--- src/rtl/unidade_controle_jogada.sv ---
// rtl/unidade_controle_jogada.sv - Moore control FSM for turn capture, player toggling and inactivity timeout
//
// Purpose: sequences each turn as macro-board selection followed by micro-cell
// selection, driving the clear/load strobes of the play-capture datapath.
//
// Ports:
//   clock            system clock, rising edge
//   reset            asynchronous active-low reset
//   iniciar          start/restart request (honoured in inicial, fim, estouro)
//   tem_jogada       one-cycle button pulse from the datapath edge detector
//   macro_valida     registered macro board is playable
//   micro_valida     registered micro cell is free
//   fim_jogo         win or draw detected after the last micro write
//   zeraEdge         clears the edge detector
//   zeraR_macro      clears the macro register
//   zeraR_micro      clears the micro register
//   registraR_macro  loads the macro register
//   registraR_micro  loads the micro register
//   jogador          current player (0 = X, 1 = O)
//   pronto           game finished normally
//   timeout          game aborted by inactivity
//   db_estado        current state code
module unidade_controle_jogada #(
    parameter int TIMEOUT = 5000,
    parameter int CNT_W   = 13
) (
    input  logic       clock,
    input  logic       reset,
    input  logic       iniciar,
    input  logic       tem_jogada,
    input  logic       macro_valida,
    input  logic       micro_valida,
    input  logic       fim_jogo,
    output logic       zeraEdge,
    output logic       zeraR_macro,
    output logic       zeraR_micro,
    output logic       registraR_macro,
    output logic       registraR_micro,
    output logic       jogador,
    output logic       pronto,
    output logic       timeout,
    output logic [3:0] db_estado
);

    typedef enum logic [3:0] {
        INICIAL        = 4'h0,
        PREPARACAO     = 4'h1,
        ESPERA_MACRO   = 4'h2,
        REGISTRA_MACRO = 4'h3,
        VALIDA_MACRO   = 4'h4,
        ESPERA_MICRO   = 4'h5,
        REGISTRA_MICRO = 4'h6,
        VALIDA_MICRO   = 4'h7,
        VERIFICA_FIM   = 4'h8,
        TROCA_JOGADOR  = 4'h9,
        FIM            = 4'hA,
        ESTOURO        = 4'hB
    } state_t;

    localparam logic [CNT_W-1:0] LP_CNT_LAST = CNT_W'(TIMEOUT - 1);

    state_t           r_state;
    state_t           w_next;
    logic [CNT_W-1:0] r_cnt;
    logic             r_jogador;
    logic             w_espera;
    logic             w_expirou;

    assign w_espera  = (r_state == ESPERA_MACRO) || (r_state == ESPERA_MICRO);
    // A pulse on the last allowed cycle takes priority over the timeout.
    assign w_expirou = w_espera && !tem_jogada && (r_cnt == LP_CNT_LAST);

    always_ff @(posedge clock or negedge reset) begin
        if (!reset) begin
            r_state <= INICIAL;
        end else begin
            r_state <= w_next;
        end
    end

    // Counter runs only while staying in a wait state; any exit, entry or
    // pulse leaves it at zero, so entry from a validation state starts fresh.
    always_ff @(posedge clock or negedge reset) begin
        if (!reset) begin
            r_cnt <= '0;
        end else if (w_espera && !tem_jogada && !w_expirou) begin
            r_cnt <= r_cnt + 1'b1;
        end else begin
            r_cnt <= '0;
        end
    end

    always_ff @(posedge clock or negedge reset) begin
        if (!reset) begin
            r_jogador <= 1'b0;
        end else if (r_state == PREPARACAO) begin
            r_jogador <= 1'b0;
        end else if (r_state == TROCA_JOGADOR) begin
            r_jogador <= ~r_jogador;
        end
    end

    always_comb begin
        w_next = INICIAL;
        case (r_state)
            INICIAL:        w_next = iniciar ? PREPARACAO : INICIAL;
            PREPARACAO:     w_next = ESPERA_MACRO;
            ESPERA_MACRO:   w_next = tem_jogada ? REGISTRA_MACRO :
                                     (w_expirou ? ESTOURO : ESPERA_MACRO);
            REGISTRA_MACRO: w_next = VALIDA_MACRO;
            VALIDA_MACRO:   w_next = macro_valida ? ESPERA_MICRO : ESPERA_MACRO;
            ESPERA_MICRO:   w_next = tem_jogada ? REGISTRA_MICRO :
                                     (w_expirou ? ESTOURO : ESPERA_MICRO);
            REGISTRA_MICRO: w_next = VALIDA_MICRO;
            VALIDA_MICRO:   w_next = micro_valida ? VERIFICA_FIM : ESPERA_MICRO;
            VERIFICA_FIM:   w_next = fim_jogo ? FIM : TROCA_JOGADOR;
            TROCA_JOGADOR:  w_next = ESPERA_MACRO;
            FIM:            w_next = iniciar ? PREPARACAO : FIM;
            ESTOURO:        w_next = iniciar ? PREPARACAO : ESTOURO;
            default:        w_next = INICIAL;
        endcase
    end

    always_comb begin
        zeraEdge        = 1'b0;
        zeraR_macro     = 1'b0;
        zeraR_micro     = 1'b0;
        registraR_macro = 1'b0;
        registraR_micro = 1'b0;
        pronto          = 1'b0;
        timeout         = 1'b0;
        case (r_state)
            PREPARACAO: begin
                zeraEdge    = 1'b1;
                zeraR_macro = 1'b1;
                zeraR_micro = 1'b1;
            end
            REGISTRA_MACRO: registraR_macro = 1'b1;
            REGISTRA_MICRO: registraR_micro = 1'b1;
            TROCA_JOGADOR:  zeraR_micro     = 1'b1;
            FIM:            pronto          = 1'b1;
            ESTOURO:        timeout         = 1'b1;
            default: ;
        endcase
    end

    assign jogador   = r_jogador;
    assign db_estado = r_state;

endmodule
--- config.mk ---
export PLATFORM = ihp-sg13g2
export DESIGN_NAME = unidade_controle_jogada
export DESIGN_NICKNAME = d
export VERILOG_FILES = /design/src/rtl/unidade_controle_jogada.sv
export SDC_FILE = /design/constraint.sdc
export NUM_CORES = 1
export LEC_CHECK = 0
export ABC_AREA = 1
export BUFFER_PORTS_ARGS = -buffer_cell sg13g2_buf_2
export CAP_MARGIN = 20
export CELL_PAD_IN_SITES_DETAIL_PLACEMENT = 1
export CELL_PAD_IN_SITES_GLOBAL_PLACEMENT = 2
export CORE_MARGIN = 25
export CORE_UTILIZATION = 34
export DETAILED_ROUTE_END_ITERATION = 8
export PLACE_DENSITY_LB_ADDON = 0.1
export SYNTH_ARGS = -nofsm -noshare
export SYNTH_HDL_FRONTEND = slang
export SYNTH_SLANG_ARGS = --single-unit
--- constraint.sdc ---
create_clock -name clock -period 1.3 [get_ports clock]
set_input_delay 0.26 -clock clock [delete_from_list [all_inputs] [get_ports clock]]
set_output_delay 0.26 -clock clock [all_outputs]
set_load 0.01 [all_outputs]
# ---- Word level (Yosys, flattened, before mapping)
# Index checks and enable logic that the tools add are counted.
dict set report totals {
  reg_bits 18
  output_inout_bits 12
}
dict set report op_classes {
  add_sub_neg 1
  eq_ne 12
  mux 20
  bitwise_logic 1
  reduce_logical 9
}
# op count
set ops {}
lappend ops {{case mux 4 bit (11 select lines)} 1}
lappend ops {{two-way mux 4 bit} 7}
lappend ops {{equality test 4 x 3 -> 1 bit, second input constant} 4}
lappend ops {{equality test 4 bit, second input constant} 4}
lappend ops {{adder 13 x 1 -> 13 bit, second input constant} 1}
lappend ops {{equality test 13 bit, second input constant} 1}
lappend ops {{two-way mux 13 bit} 1}
lappend ops {{two-way mux 1 bit} 9}
lappend ops {{equality test 4 x 2 -> 1 bit, second input constant} 2}
lappend ops {{equality test 4 x 1 -> 1 bit, second input constant} 1}
lappend ops {{logical NOT 4 bit} 1}
lappend ops {{logical AND 1 bit} 3}
lappend ops {{two-way mux 3 bit} 1}
lappend ops {{logical NOT 1 bit} 2}
lappend ops {{two-way mux 2 bit} 1}
lappend ops {{nonzero test 2 bit} 1}
lappend ops {{OR reduction 2 bit} 1}
lappend ops {{logical OR 1 bit} 1}
lappend ops {{NOT 1 bit} 1}

# ---- Logic depth before layout (Yosys ltp)
dict set report logic_depth {
  ltp_word 7
  ltp_mapped 10
  mapped_depth_nobuf 10
}

# ---- Worst setup path before layout
# Ideal clock, no wire load.
dict set report synth_path {
  kind {register to output}
  from {register r_state[0] (netlist: db_estado[0])}
  to {output zeraR_macro}
  arrival_time_ns 0.829
  required_ns 1.040
  path_slack_ns 0.211
  path_stages_with_launch 6
  cell_sequence {dfrbpq_1 -> inv_1 -> nor3_1 -> inv_1 -> nor2_1 -> buf_1}
}
dict set report synth_via {
  elab_chain_cells 2
}
# item line
set synth_rtl {}
lappend synth_rtl {{start, declared} 62} ;# state_t r_state;
lappend synth_rtl {{start signal, assigned} 77} ;# r_state <= w_next;
lappend synth_rtl {{equality test 4 x 1 -> 1 bit} -}
lappend synth_rtl {{two-way mux 1 bit} -}
lappend synth_rtl {{end, declared} 35} ;# output logic zeraR_macro,
# Every way passes these cells.

# ---- Final worst setup path
dict set report layout_path {
  from {register r_state[3] (netlist: db_estado[3])}
  to {output timeout}
}
dict set report layout_via {
  elab_chain_cells 2
}
# item line
set layout_rtl {}
lappend layout_rtl {{equality test 4 bit} 132} ;# case (r_state)
lappend layout_rtl {{two-way mux 1 bit} 132}
lappend layout_rtl {{end, declared} 41} ;# output logic timeout,
# Every way passes these cells.

==> flow_summary.json <==
{
  "ys_warn_count": 1,
  "areaGrowthSynthToFinish_pct": 21.4,
  "cts_buffer_depth": 2,
  "cts_root_buf": "buf_4",
  "gp_congestion": 0.470,
  "synth-seq-area-share_pct": 50.1,
  "period_needed_ns": 1.19,
  "hold_path.class": "in -> async",
  "finalCritPeriodShare_pct": 91.3,
  "tns_ns": 0,
  "wl_per_cell_um": 22.5,
  "wl_metal2_mm": 2.19,
  "ir_drop_uv": 2440,
  "fin_skew_ns": 0.000665,
  "crit_chain": "buf_1 -> inv_1 -> nor2_1 -> inv_1 -> nor2_1 -> buf_2",
  "status": "completed",
  "relSlewSlack_pct": 90.6,
  "die_h_um": 122,
  "fillers": 368,
  "rsz0062_at_grt": "no",
  "num_vias": 903,
  "die_area_mm2": 0.0149,
  "grt_max_degree": 9,
  "regToRegEndpoint": "r_cnt[10]",
  "drv_fanout": 0,
  "grt_pass1_wl_mm": 5.88,
  "max_slew.worst_pin.slew_ns": 0.235,
  "antenna_found_initial": 0,
  "core_area_mm2": 0.00483,
  "tap-cell-count": 0,
  "clkTransAtPathRegs_ns": 0.04,
  "cts.sinks": 18,
  "grt.overflow.total": 0,
  "reg2reg_depth": 8,
  "grt_pass1_vias": 979,
  "crit_buf_inv": 4,
  "drive_gt1_share_pct": 21.3,
  "p_per_area_mw_per_mm2": 747,
  "critPathLaunchType": "flop",
  "io_buffers": 18,
  "worstPathRequired_ns": 1.04,
  "r2r_start": "r_cnt[0]",
  "rrSetupSlack_ns": 0.13,
  "synth_nets": 132,
  "grt_use_total_pct": 3.72,
  "clock_latency_ns": 0.18,
  "vias_per_cell": 5.51,
  "avgSynthCellArea_um2": 14.1,
  "worstSetupEndpointType": "output port",
  "cp_top_family": "buffers and inverters",
  "dp_hpwl_mm": 2.98,
  "ys_ff_latch": 18,
  "maxCapViolations": 0,
  "dieWidth_um": 122,
  "crit_arrival_ns": 0.93,
  "p_leak_nw": 158,
  "slowest_delay_ns": 0.21,
  "rows": 18,
  "syn_area_mm2": 0.00176,
  "path_max_fanout": 5,
  "wl_metal4_um": 34,
  "postRouteAntennaNets": 0,
  "path_class": "reg -> out",
  "synth.distinct_cells": 21,
  "cts_tree": "built",
  "finalMaxSlewViolations": 0,
  "slowest_stage": "dfrbpq_2",
  "numCtsBuffers": 5,
  "htreeDepth": 2,
  "initial_core_util_pct": 36.4,
  "wirelength_mm": 3.69,
  "path_depth": 6,
  "drtIter0Drc": 63,
  "drc_errors": 0,
  "io_pins": 19,
  "holdBufCountCts": 0,
  "synthCells": 125,
  "final_hold_viol_count": 0,
  "route.metal3.wl_mm": 1.46,
  "diodes": 0,
  "nets": 171,
  "finalSetupViolCount": 0,
  "utilization_pct": 44.2,
  "max_clock_freq_mhz": 843,
  "drt_first_pass_iters": 4
}
## metrics by stage
| stage | setup WS (ns) | hold WS [ns] | total power, W | std cells | instance area [um2] |
|---|---|---|---|---|---|
| 2_1_floorplan | 0.211 | 0.259 | 0.00113 | 125 | 1760 |
| 3_3_place_gp | 0.145 | 0.272 | 0.00132 | 151 | 1990 |
| 3_5_place_dp | 0.108 | 0.278 | 0.00133 | 151 | 1990 |
| 4_1_cts | 0.0260 | 0.285 | 0.00160 | 158 | 2070 |
| 5_1_grt | 0.000525 | 0.281 | 0.00171 | 164 | 2140 |
| 6_report | 0.113 | 0.289 | 0.00160 | 164 | 2140 |
## metal layers
layer,share of wire (%),vias to the layer above,GRT usage [%]
Metal5,0,-,0
Metal4,0.92,0,0
Metal3,40,8,5.44
Metal2,59,394,10.0
Metal1,-,501,-
## cell families after synthesis
kind of cell | Yosys count | synth area share, %
and+or+nand+nor | 79 | 39.1
DFF | 18 | 50.1
buffers and inverters | 20 | 6.39
AOI/OAI and AO/OA | 8 | 4.43
## Yosys cell counts
library cell / count / share of area [%]
nor4_1: 3 / 1.9
nand4_1: 4 / 2.5
nand2b_1: 2 / 1.0
nor2_1: 28 / 12
and2_1: 1 / 0.52
nand2b_2: 1 / 0.82
a21o_1: 1 / 0.72
o21ai_1: 3 / 1.5
nand3_1: 7 / 3.6
buf_1: 1 / 0.41
dfrbpq_1: 18 / 50
inv_1: 18 / 5.6
nor2b_1: 2 / 1.0
a21oi_1: 3 / 1.5
nor3_2: 2 / 1.9
a22oi_1: 1 / 0.62
nor3_1: 15 / 7.7
nand2_1: 11 / 4.5
nor2b_2: 2 / 1.4
nand2_2: 1 / 0.62
inv_2: 1 / 0.41
## worst register-to-register path: cells and delay by family, from the launching register on
kind | cells | stage delay [ns]
AND/OR/NAND/NOR | 5 | 0.60
flip-flops | 1 | 0.21
AO/OA/AOI/OAI | 1 | 0.07
buffers and inverters | 2 | 0.18
## how the worst max path moves through the flow
stage,to,start
3_3_place_gp,db_estado[0],r_cnt[0]
2_1_floorplan,zeraR_macro,db_estado[0]
5_1_grt,zeraR_macro,db_estado[2]
3_5_place_dp,r_cnt[7],db_estado[0]
4_1_cts,zeraEdge,db_estado[1]
6_report,timeout,db_estado[3]
## power breakdown
| part | total [W] | internal, W | switching [W] |
|---|---|---|---|
| Combinational | 0.000432 | 0.000176 | 0.000256 |
| Sequential | 0.000896 | 0.000857 | 0.0000389 |
| Clock | 0.000270 | 0.000146 | 0.000124 |
## cells in the final DEF (no fill, tap or decap)
cell type	synthesis	final
nor2_1	28	28
inv_1	18	20
buf_2	0	18
dfrbpq_1	18	16
nor3_1	15	14
buf_1	1	14
nand2_1	11	11
nand3_1	7	7
buf_4	0	6
nand4_1	4	4
a21oi_1	3	3
nor3_2	2	3
o21ai_1	3	3
nor2b_2	2	2
nor2b_1	2	2
nand2b_1	2	2
nor4_1	3	2
dfrbpq_2	0	2
nand2_2	1	1
nor4_2	0	1
inv_2	1	1
a22oi_1	1	1
and2_1	1	1
nand2b_2	1	1
a21o_1	1	1
## layout make-up
class	count	area, um2	share of cell area (%)
flip-flops and latches	18	885	41.4
clock inverters	2	10.9	0.509
clock buffers	5	72.6	3.40
inverters	19	105	4.92
multi-input cells	87	784	36.7
repair buffers	33	279	13.1
## registers in the layout (all words and copies together) (netlist names)
signal     cells
db_estado      4
jogador        1
r_cnt         13
## repair_timing
item | 4_1_cts | 5_1_grt
setup endpoints to repair | 0 | 13
gates resized for setup | 0 | 4
endpoints found under the hold margin | 0 | 0
setup buffers | 0 | 6
No activity file was read; power rests on OpenSTA's default activity.
